`src/rtl/io_pkg.sv`:
```
// io_pkg: shared pin-sampler constants, FSM encoding and event record sizing
package io_pkg;

    localparam int IO_NUM_OF_DEF = 10;
    localparam int TS_WIDTH_DEF  = 16;

    typedef enum logic [1:0] {
        ST_IDLE = 2'd0,
        ST_ARM  = 2'd1,
        ST_RUN  = 2'd2
    } state_e;

    // An event is {timestamp, masked pins}; the timestamp occupies the upper bits.
    function automatic int evt_width(input int ts_w, input int io_w);
        return ts_w + io_w;
    endfunction

    localparam int EVT_WIDTH_DEF = evt_width(TS_WIDTH_DEF, IO_NUM_OF_DEF);

endpackage

```
`src/rtl/sync_fifo.sv`:
```
// sync_fifo: fall-through FIFO with extra-MSB pointers; a push into a full FIFO is taken only alongside a pop
module sync_fifo #(
    parameter int WIDTH = 8,
    parameter int DEPTH = 16
) (
    input  logic                     clk,
    input  logic                     rst_n,
    input  logic                     wr_en,
    input  logic [WIDTH-1:0]         wr_data,
    output logic                     full,
    input  logic                     rd_en,
    output logic [WIDTH-1:0]         rd_data,
    output logic                     empty,
    output logic [$clog2(DEPTH):0]   level
);

    localparam int AW = $clog2(DEPTH);

    logic [AW:0]      wr_q, rd_q;
    logic [WIDTH-1:0] mem_q [DEPTH];
    logic             do_wr, do_rd;

    assign empty   = wr_q == rd_q;
    assign full    = (wr_q[AW] != rd_q[AW]) && (wr_q[AW-1:0] == rd_q[AW-1:0]);
    assign do_rd   = rd_en && !empty;
    assign do_wr   = wr_en && (!full || do_rd);
    assign level   = wr_q - rd_q;
    assign rd_data = mem_q[rd_q[AW-1:0]];

    // Pointer advance; reset discards all contents.
    always_ff @(posedge clk or negedge rst_n) begin
        if (!rst_n) begin
            wr_q <= '0;
            rd_q <= '0;
        end else begin
            wr_q <= wr_q + {{AW{1'b0}}, do_wr};
            rd_q <= rd_q + {{AW{1'b0}}, do_rd};
        end
    end

    // Storage array, written only on an accepted push.
    always_ff @(posedge clk) begin
        if (do_wr) mem_q[wr_q[AW-1:0]] <= wr_data;
    end

endmodule

```
`src/rtl/io_pin_sampler.sv`:
```
// io_pin_sampler: synchronises pad inputs and logs timestamped change events into a host-drained FIFO
module io_pin_sampler
    import io_pkg::*;
#(
    parameter int IO_NUM_OF  = IO_NUM_OF_DEF,
    parameter int FIFO_DEPTH = 16,
    parameter int TS_WIDTH   = TS_WIDTH_DEF
) (
    input  logic                          clk,
    input  logic                          rst_n,
    input  logic [IO_NUM_OF-1:0]          in_io_inval,
    input  logic [IO_NUM_OF-1:0]          in_io_direction,
    input  logic                          in_enable,
    output logic                          out_evt_valid,
    input  logic                          in_evt_ready,
    output logic [IO_NUM_OF-1:0]          out_evt_pins,
    output logic [TS_WIDTH-1:0]           out_evt_ts,
    output logic                          out_overflow,
    input  logic                          in_overflow_clr,
    output logic [$clog2(FIFO_DEPTH):0]   out_fifo_level
);

    localparam int EW = evt_width(TS_WIDTH, IO_NUM_OF);

    logic [IO_NUM_OF-1:0] sync1_q, sync2_q, last_q, last_d, masked;
    logic [TS_WIDTH-1:0]  ts_q;
    state_e               state_q, state_d;
    logic                 ovf_q, ovf_d;
    logic                 push, pop, full, empty;
    logic [EW-1:0]        rd_data;

    assign masked = sync2_q & ~in_io_direction;
    assign pop    = !empty && in_evt_ready;

    // Next state, commit of the last-seen pin vector and push request.
    always_comb begin
        state_d = state_q;
        last_d  = last_q;
        push    = 1'b0;
        if (!in_enable) begin
            state_d = ST_IDLE;
        end else begin
            case (state_q)
                ST_IDLE: state_d = ST_ARM;
                ST_ARM: begin
                    push    = 1'b1;
                    last_d  = masked;
                    state_d = ST_RUN;
                end
                ST_RUN: begin
                    push   = masked != last_q;
                    last_d = masked;
                end
                default: state_d = ST_IDLE;
            endcase
        end
    end

    // A dropped push sets the sticky flag and takes priority over clear.
    always_comb begin
        ovf_d = (push && full && !pop) ? 1'b1 : (in_overflow_clr ? 1'b0 : ovf_q);
    end

    // Synchroniser, timestamp counter, FSM and overflow registers.
    always_ff @(posedge clk or negedge rst_n) begin
        if (!rst_n) begin
            sync1_q <= '0;
            sync2_q <= '0;
            last_q  <= '0;
            ts_q    <= '0;
            state_q <= ST_IDLE;
            ovf_q   <= 1'b0;
        end else begin
            sync1_q <= in_io_inval;
            sync2_q <= sync1_q;
            last_q  <= last_d;
            ts_q    <= ts_q + 1'b1;
            state_q <= state_d;
            ovf_q   <= ovf_d;
        end
    end

    sync_fifo #(
        .WIDTH (EW),
        .DEPTH (FIFO_DEPTH)
    ) u_fifo (
        .clk     (clk),
        .rst_n   (rst_n),
        .wr_en   (push),
        .wr_data ({ts_q, masked}),
        .full    (full),
        .rd_en   (pop),
        .rd_data (rd_data),
        .empty   (empty),
        .level   (out_fifo_level)
    );

    assign out_evt_valid = !empty;
    assign out_evt_pins  = empty ? '0 : rd_data[IO_NUM_OF-1:0];
    assign out_evt_ts    = empty ? '0 : rd_data[EW-1:IO_NUM_OF];
    assign out_overflow  = ovf_q;

endmodule

```
`config.mk`:
```
export PLATFORM = ihp-sg13g2
export DESIGN_NAME = io_pin_sampler
export DESIGN_NICKNAME = d
export VERILOG_FILES = /design/src/rtl/io_pkg.sv /design/src/rtl/sync_fifo.sv /design/src/rtl/io_pin_sampler.sv
export SDC_FILE = /design/constraint.sdc
export NUM_CORES = 1
export LEC_CHECK = 0
export ABC_AREA = 1
export BUFFER_PORTS_ARGS = -buffer_cell sg13g2_buf_4
export CAP_MARGIN = 20
export CELL_PAD_IN_SITES_DETAIL_PLACEMENT = 1
export CELL_PAD_IN_SITES_GLOBAL_PLACEMENT = 1
export CORE_MARGIN = 35
export CORE_UTILIZATION = 45
export CTS_CLUSTER_DIAMETER = 40
export CTS_CLUSTER_SIZE = 8
export DETAILED_ROUTE_END_ITERATION = 8
export PLACE_DENSITY_LB_ADDON = 0.1
export SYNTH_ARGS = -nofsm -noshare
export SYNTH_HDL_FRONTEND = slang
export SYNTH_SLANG_ARGS = --single-unit
```
`constraint.sdc`:
```
create_clock -name clk -period 1.3 [get_ports clk]
set_input_delay 0.195 -clock clk [delete_from_list [all_inputs] [get_ports clk]]
set_output_delay 0.195 -clock clk [all_outputs]
set_load 0.01 [all_outputs]
```
==> impl_metrics.env, run 1 <==
export IMPL_outcome="finished with violations"
export IMPL_violations="fanout limit, setup timing"
export IMPL_final_hold_violation_count=0
export IMPL_report_final_setup_viol=469
export IMPL_clock_fmax_mhz=479
export IMPL_track_usage_pct=15.0
export IMPL_routed_wirelength_um=200000
export IMPL_metal2_length_um=96500
export IMPL_tap_cells=0
export IMPL_wl_metal4_um=28700
export IMPL_cts_root_buf="buf_16"
export IMPL_power_frac_seq_pct=31.5
export IMPL_ant_nets=0
export IMPL_die_h_um=380
export IMPL_place_congestion=0.473
export IMPL_overflow=0
export IMPL_clock_latency_ns=0.43
export IMPL_ys_seq_elements=475
export IMPL_drtPass1Iterations=5
export IMPL_ys_top_cells_by_count="nand2_1 (1085), dfrbpq_1 (475), nand3_1 (425)"
export IMPL_metal3_length_um=74100
export IMPL_post_dp_hpwl_um=91400
export IMPL_cap_violations=0
export IMPL_slew_headroom_pct=83.9
export IMPL_fin_nets=3922
export IMPL_grt_pass1_wl_um=243000
export IMPL_cts_made_buffers=162
export IMPL_pre_cts_ws_ns=-0.530
export IMPL_clk_path_buf_depth=4
export IMPL_coreArea_um2=94800
export IMPL_endpoint_kind="register"
export IMPL_rsz0062_at_grt="yes"
export IMPL_cts_sink_count=475
export IMPL_hp_class="register to register"
export IMPL_yosysTopAreaCell="dfrbpq_1"
export IMPL_yosys_top_cells_area="dfrbpq_1 (54%), nand2_1 (18%), nand3_1 (8.9%), a21oi_1 (4.7%), a221oi_1 (3.3%)"
export IMPL_crit_fanout=5
export IMPL_setup_tns_ns=-277.19
export IMPL_netlist_area_um2=43200
export IMPL_p_sw_mw=25.3
export IMPL_fillers=5267
export IMPL_tritoncts="built"
export IMPL_synth_top_area_share_pct=53.8
export IMPL_start_util_pct=45.6
export IMPL_dieArea_um2=144000
export IMPL_num_rows=81
export IMPL_port_buffers=57
export IMPL_drt_iter0_drc=3464
export IMPL_drv_fanout=1
export IMPL_ir_drop_v=0.0147
export IMPL_pwr_share_clk_pct=35.3
export IMPL_ys_types=27
export IMPL_yosysMostFrequentCell="nand2_1"
export IMPL_critical_path_slowest_cell="xor2_1"
export IMPL_crit_type="register to register"
export IMPL_vias=29400
export IMPL_antenna_found_initial=0
export IMPL_power_density_nw_per_um2=1150
export IMPL_num_antenna_cells=0
export IMPL_multiInputGateArea_um2=20300
export IMPL_clk_pin_slew_ns=0.02
export IMPL_syn2layout_area_growth_pct=65.9
export IMPL_drv_slew=0
export IMPL_p_comb_share_pct=33.2
export IMPL_drive_above_1_share_pct=40.1
export IMPL_ys_flop_type="dfrbpq_1"
export IMPL_crit_chain="buf_1 > xor2_1 > nor4_2 > buf_1 > buf_2 > nand2_2 > nand3_1 > buf_8 > nor3_2 > buf_1 > buf_2 > buf_8 > buf_16 > buf_16 > buf_8 > nand3_1 > nand2_1"
export IMPL_syn_area_per_cell_um2=15.3
export IMPL_cpPeakStageDelay_ns=0.24
export IMPL_period_minus_slack_ns=2.09
export IMPL_pin_count=58
export IMPL_p_int_mw=57.2
export IMPL_worstSetupStartpointType="register"
export IMPL_routed_via_density=7.40
export IMPL_synth_seq_area_share_pct=53.8
export IMPL_clock_skew_ns=0.0449
export IMPL_grt_max_degree=17
export IMPL_worst_pin_slew_ns=0.404
export IMPL_swShare_pct=30.7
export IMPL_synth_cells=2829
export IMPL_wl_per_cell_um=50.2
export IMPL_arrival_ns=2.34
export IMPL_layout_area_seq_um2=23300
export IMPL_die_w_um=380
export IMPL_p_leak_nw=1750
export IMPL_timing_final_ws_setup_ns=-0.787
export IMPL_yosys_warnings=1
export IMPL_finalCritPeriodShare_pct=161
export IMPL_grt_pass1_vias=27000
export IMPL_required_ns=1.55
export IMPL_post_route_drc_count=0
export IMPL_htreeDepth=5
[cell families (layout without fill, tap and decap cells)]
group	after synthesis	count (layout)	synth area share (%)
buffers and inverters	339	1075	6.90
AND/OR/NAND/NOR	1639	1639	29.8
other	1	416	0.0168
flip-flops	475	475	53.8
AO/OA/AOI/OAI	348	348	8.52
XOR/XNOR	27	27	0.907
[worst paths after layout]
kind / startpoint / to / slack, ns / depth (start not counted)
worst max-delay path: u_fifo.rd_q[0]$_DFF_PN0_ / u_fifo.mem_q[0][9]$_DFFE_PP_ / -0.79 / 17
worst min-delay path: sync1_q[8]$_DFF_PN0_ / sync2_q[8]$_DFF_PN0_ / 0.19 / 0
worst max register to register: u_fifo.rd_q[0]$_DFF_PN0_ / u_fifo.mem_q[0][9]$_DFFE_PP_ / -0.79 / 17
worst min register to register: sync1_q[8]$_DFF_PN0_ / sync2_q[8]$_DFF_PN0_ / 0.19 / 0
max in group asynchronous: rst_n / last_q[5]$_DFFE_PN0P_ / 0.73 / 3
min in group asynchronous: rst_n / sync2_q[0]$_DFF_PN0_ / 0.25 / 2
[power by group through the flow]
| stage | Clock [mW] | Combinational (mW) | Sequential [mW] |
|---|---|---|---|
| final | 29.1 | 27.4 | 25.9 |
| after global routing | 29.6 | 28.4 | 26.1 |
| after CTS | 27.9 | 21.9 | 25.5 |
| after global placement | 0 | 16.9 | 25.4 |
| after detailed placement | 0 | 17.4 | 25.4 |
| after floorplan | 0 | 8.48 | 25.0 |
[through the flow]
| step | utilization [%] | total power, mW | hold WS (ns) | cell area [um2] | std cells |
|---|---|---|---|---|---|
| 6_report | 75.7 | 82.5 | 0.192 | 71700 | 3980 |
| 3_3_place_gp | 55.1 | 42.3 | 0.184 | 52300 | 3588 |
| 3_5_place_dp | 55.1 | 42.8 | 0.186 | 52300 | 3589 |
| 2_1_floorplan | - | 33.5 | 0.184 | 48900 | 3244 |
| 4_1_cts | 72.1 | 75.3 | 0.0168 | 68300 | 3933 |
| 5_1_grt | 75.7 | 84.1 | 0.182 | 71700 | 3980 |
[area by class of cell]
class                   instances  share of cell area (%)
clock buffers                 191                    11.6
inverters                      51                   0.430
tie cells                     416                    4.21
flip-flops and latches        475                    32.5
repair buffers                777                    22.4
multi-input cells            2014                    28.4
clock inverters                56                   0.514
[sequential cells by signal, indices dropped and copies added, names as in the netlist]
register,count
u_fifo.mem_q,416
ts_q,16
last_q,10
sync1_q,10
sync2_q,10
u_fifo.rd_q,5
u_fifo.wr_q,5
state_q,2
out_overflow,1
[worst max-delay path, delay by kind of cell (launching register included)]
| family | cells | cell delay (ns) |
|---|---|---|
| XOR/XNOR | 1 | 0.24 |
| buffers and inverters | 10 | 0.88 |
| flip-flops | 1 | 0.19 |
| AND/OR/NAND/NOR | 6 | 0.65 |
[what timing repair did]
item                                   4_1_cts  5_1_grt
gates cloned                                 0        0
hold buffers                                12        1
pin swaps                                  241      188
setup buffers                               93       85
resized for setup                          749      483
setup endpoints to repair                  461      467
endpoints found under the hold margin       12        1
[placed cells by master, fill, tap and decap left out, types with 15 or more instances in the layout]
master / instances
a221oi_1: 97
a21oi_2: 47
nand3_1: 425
a21oi_1: 176
buf_2: 94
tiehi: 416
buf_16: 352
xnor2_1: 16
buf_8: 191
buf_1: 241
buf_4: 77
nor3_2: 65
dfrbpq_1: 471
inv_2: 24
nand2_1: 371
inv_1: 75
nor2_2: 15
o21ai_1: 28
nor3_1: 15
nand2_2: 715
[metal layers]
layer   up-vias  track usage, %  part of all wire, %
Metal5        -          0.0236                 0.29
Metal4       60            2.34                   14
Metal3     2888            20.8                   37
Metal2    14900            38.9                   48
Metal1    11600               -                    -
(Power assumes the default switching activity.)
==> run 2: changes to the inputs <==
Settings changed: SYNTH_HIERARCHICAL set to 1.
==> impl_metrics.env, run 2 <==
export IMPL_outcome="finished with violations"
export IMPL_violations="fanout limit, setup timing"
export IMPL_postLayoutCoreUtil_pct=72.1
export IMPL_clock_latency_ns=0.41
export IMPL_required_ns=1.57
export IMPL_holdWs_ns=0.167
export IMPL_clk_pin_slew_ns=0.02
export IMPL_period_minus_slack_ns=2.09
export IMPL_synth_top_area_share_pct=51.2
export IMPL_cts_made_buffers=162
export IMPL_p_leak_nw=2000
export IMPL_worst_pin_slew_ns=0.381
export IMPL_yosysMostFrequentCell="nand2_1"
export IMPL_clock_skew_ns=0.0198
export IMPL_crit_chain="buf_1 > xnor2_1 > nand2_2 > nor2_2 > nand2_2 > inv_4 > inv_8 > nand2_2 > inv_2 > inv_2 > nand3_1 > buf_4 > nand3_1 > nor2_2 > buf_8 > nand2_2 > buf_8 > buf_16 > buf_8 > nand2_1 > nand2_1"
export IMPL_endpoint_kind="register"
export IMPL_finalCritPeriodShare_pct=160
export IMPL_syn_area_per_cell_um2=14.8
export IMPL_post_place_cells=3848
export IMPL_clk_path_buf_depth=4
export IMPL_ys_types=26
export IMPL_rsz0062_at_grt="yes"
export IMPL_metal3_length_um=69100
export IMPL_cpPeakStageDelay_ns=0.19
export IMPL_grt_pass1_vias=25800
export IMPL_port_buffers=57
export IMPL_path_buf_inv=10
export IMPL_synth_cells=3060
export IMPL_antenna_found_initial=0
export IMPL_num_antenna_cells=0
export IMPL_yosysTopAreaCell="dfrbpq_1"
export IMPL_worstSetupStartpointType="register"
export IMPL_power_density_nw_per_um2=1150
export IMPL_cap_violations=0
export IMPL_vias=28400
export IMPL_fin_nets=4178
export IMPL_arrival_ns=2.36
export IMPL_routed_via_density=6.72
export IMPL_yosys_warnings=4
export IMPL_power_mw=82.5
export IMPL_track_usage_pct=12.3
export IMPL_place_congestion=0.487
export IMPL_metal2_length_um=91900
export IMPL_routed_wirelength_um=179000
export IMPL_pin_count=58
export IMPL_hp_class="primary input to register"
export IMPL_overflow=0
export IMPL_ys_top_cells_by_count="nand2_1 (893), nand3_1 (596), dfrbpq_1 (475)"
export IMPL_syn2layout_area_growth_pct=58.1
export IMPL_yosys_top_cells_area="dfrbpq_1 (51%), nand2_1 (14%), nand3_1 (12%), o21ai_1 (4.1%), a21oi_1 (3.9%)"
export IMPL_die_w_um=388
export IMPL_wl_metal4_um=17700
export IMPL_post_dp_hpwl_um=95800
export IMPL_ir_drop_v=0.0492
export IMPL_htreeDepth=5
export IMPL_layout_common_cells="nand3_1 (596), nand2_2 (523), dfrbpq_1 (472)"
export IMPL_largest_reg_flops=416
export IMPL_ys_flop_type="dfrbpq_1"
export IMPL_dieArea_um2=150000
export IMPL_tritoncts="built"
export IMPL_crit_type="register to register"
export IMPL_critical_path_slowest_cell="dfrbpq_2"
export IMPL_crit_fanout=8
export IMPL_final_hold_violation_count=0
export IMPL_post_route_drc_count=0
export IMPL_pre_cts_ws_ns=-0.632
export IMPL_slew_headroom_pct=84.8
export IMPL_drv_slew=0
export IMPL_drt_iter0_drc=2517
export IMPL_final_common_cell="nand3_1"
export IMPL_timing_final_ws_setup_ns=-0.786
export IMPL_wl_per_cell_um=42.3
export IMPL_clock_fmax_mhz=479
export IMPL_drive_above_1_share_pct=32.7
export IMPL_timing_critical_path_max_delay_family="simple AND/OR/NAND/NOR gates"
export IMPL_layout_cells_non_filler=4228
export IMPL_report_final_setup_viol=466
export IMPL_setup_tns_ns=-300.67
export IMPL_synth_seq_area_share_pct=51.2
export IMPL_ant_nets=0
export IMPL_placed_area_um2=54400
export IMPL_final_cell_area_um2=71800
export IMPL_start_util_pct=45.6
export IMPL_drv_fanout=1
export IMPL_grt_max_degree=17
export IMPL_ys_seq_elements=475
export IMPL_num_rows=83
export IMPL_drtPass1Iterations=5
export IMPL_cts_root_buf="buf_16"
export IMPL_netlist_area_um2=45400
export IMPL_cts_sink_count=475
export IMPL_tap_cells=0
export IMPL_grt_pass1_wl_um=211000
export IMPL_path_common_cell="nand2_2"
export IMPL_die_h_um=388
export IMPL_coreArea_um2=99500
run 2: changes by cell type in the layout (fill, tap and decap cells not counted), sizes merged, moves of 29 or more:
cell and change:
inv +180, o21ai +177, nand3 +171, nand2 -145, a221oi -97, nor3 -73, nor2b +29
run 2: tightest hold or removal path, cell delays in order:
cell and delay [ns]:
buf_4 0.07, nand2_2 0.06, buf_1 0.08, nand3_1 0.06, o21ai_1 0.06
run 2: per-layer routing:
layer / up-vias / share of wire (%) / global-route usage [%]
Metal1: 12200 / - / -
Metal2: 14200 / 51 / 30.9
Metal3: 1999 / 39 / 18.6
Metal4: 32 / 9.9 / 0.852
Metal5: - / 0.13 / 0
run 2: final cells by class:
class / instances / area, um2
fillers: 5836 / 27700
tie cells: 416 / 3020
flip-flops and latches: 475 / 23300
repair buffers: 809 / 16100
clock inverters: 53 / 350
inverters: 234 / 1320
clock buffers: 186 / 8240
multi-input cells: 2055 / 19500
run 2: final timing paths:
kind	startpoint	end	slack [ns]	cells past startpoint
setup reg to reg	u_fifo/rd_q[2]$_DFF_PN0_	u_fifo/mem_q[7][17]$_DFFE_PP_	-0.79	21
min in group asynchronous	rst_n	sync2_q[2]$_DFF_PN0_	0.40	2
hold / removal	in_evt_ready	out_overflow$_DFFE_PN0P_	0.17	5
hold reg to reg	sync1_q[2]$_DFF_PN0_	sync2_q[2]$_DFF_PN0_	0.19	0
setup / recovery	u_fifo/rd_q[2]$_DFF_PN0_	u_fifo/mem_q[7][17]$_DFFE_PP_	-0.79	21
max in group asynchronous	rst_n	sync2_q[8]$_DFF_PN0_	0.44	4
run 2: kinds of logic (layout without fill, tap and decap cells):
family / Yosys count / after routing / synth area share, %
other cells: 1 / 416 / 0.0160
buf+inv: 529 / 1282 / 10.7
xor+xnor: 28 / 28 / 0.895
compound gates: 406 / 406 / 8.13
flops: 475 / 475 / 51.2
simple gates: 1621 / 1621 / 29.0
run 2: what timing repair did:
item,in CTS,in global routing
resized for setup,416,579
setup buffers,46,111
setup endpoints to repair,461,467
endpoints found under the hold margin,16,0
pin swaps,76,122
hold buffers,13,0
run 2: power by group:
part / total, mW / internal (mW) / switching, mW
clock: 28.3 / 20.4 / 7.83
sequential: 25.8 / 24.2 / 1.60
combinational: 28.5 / 13.6 / 14.9
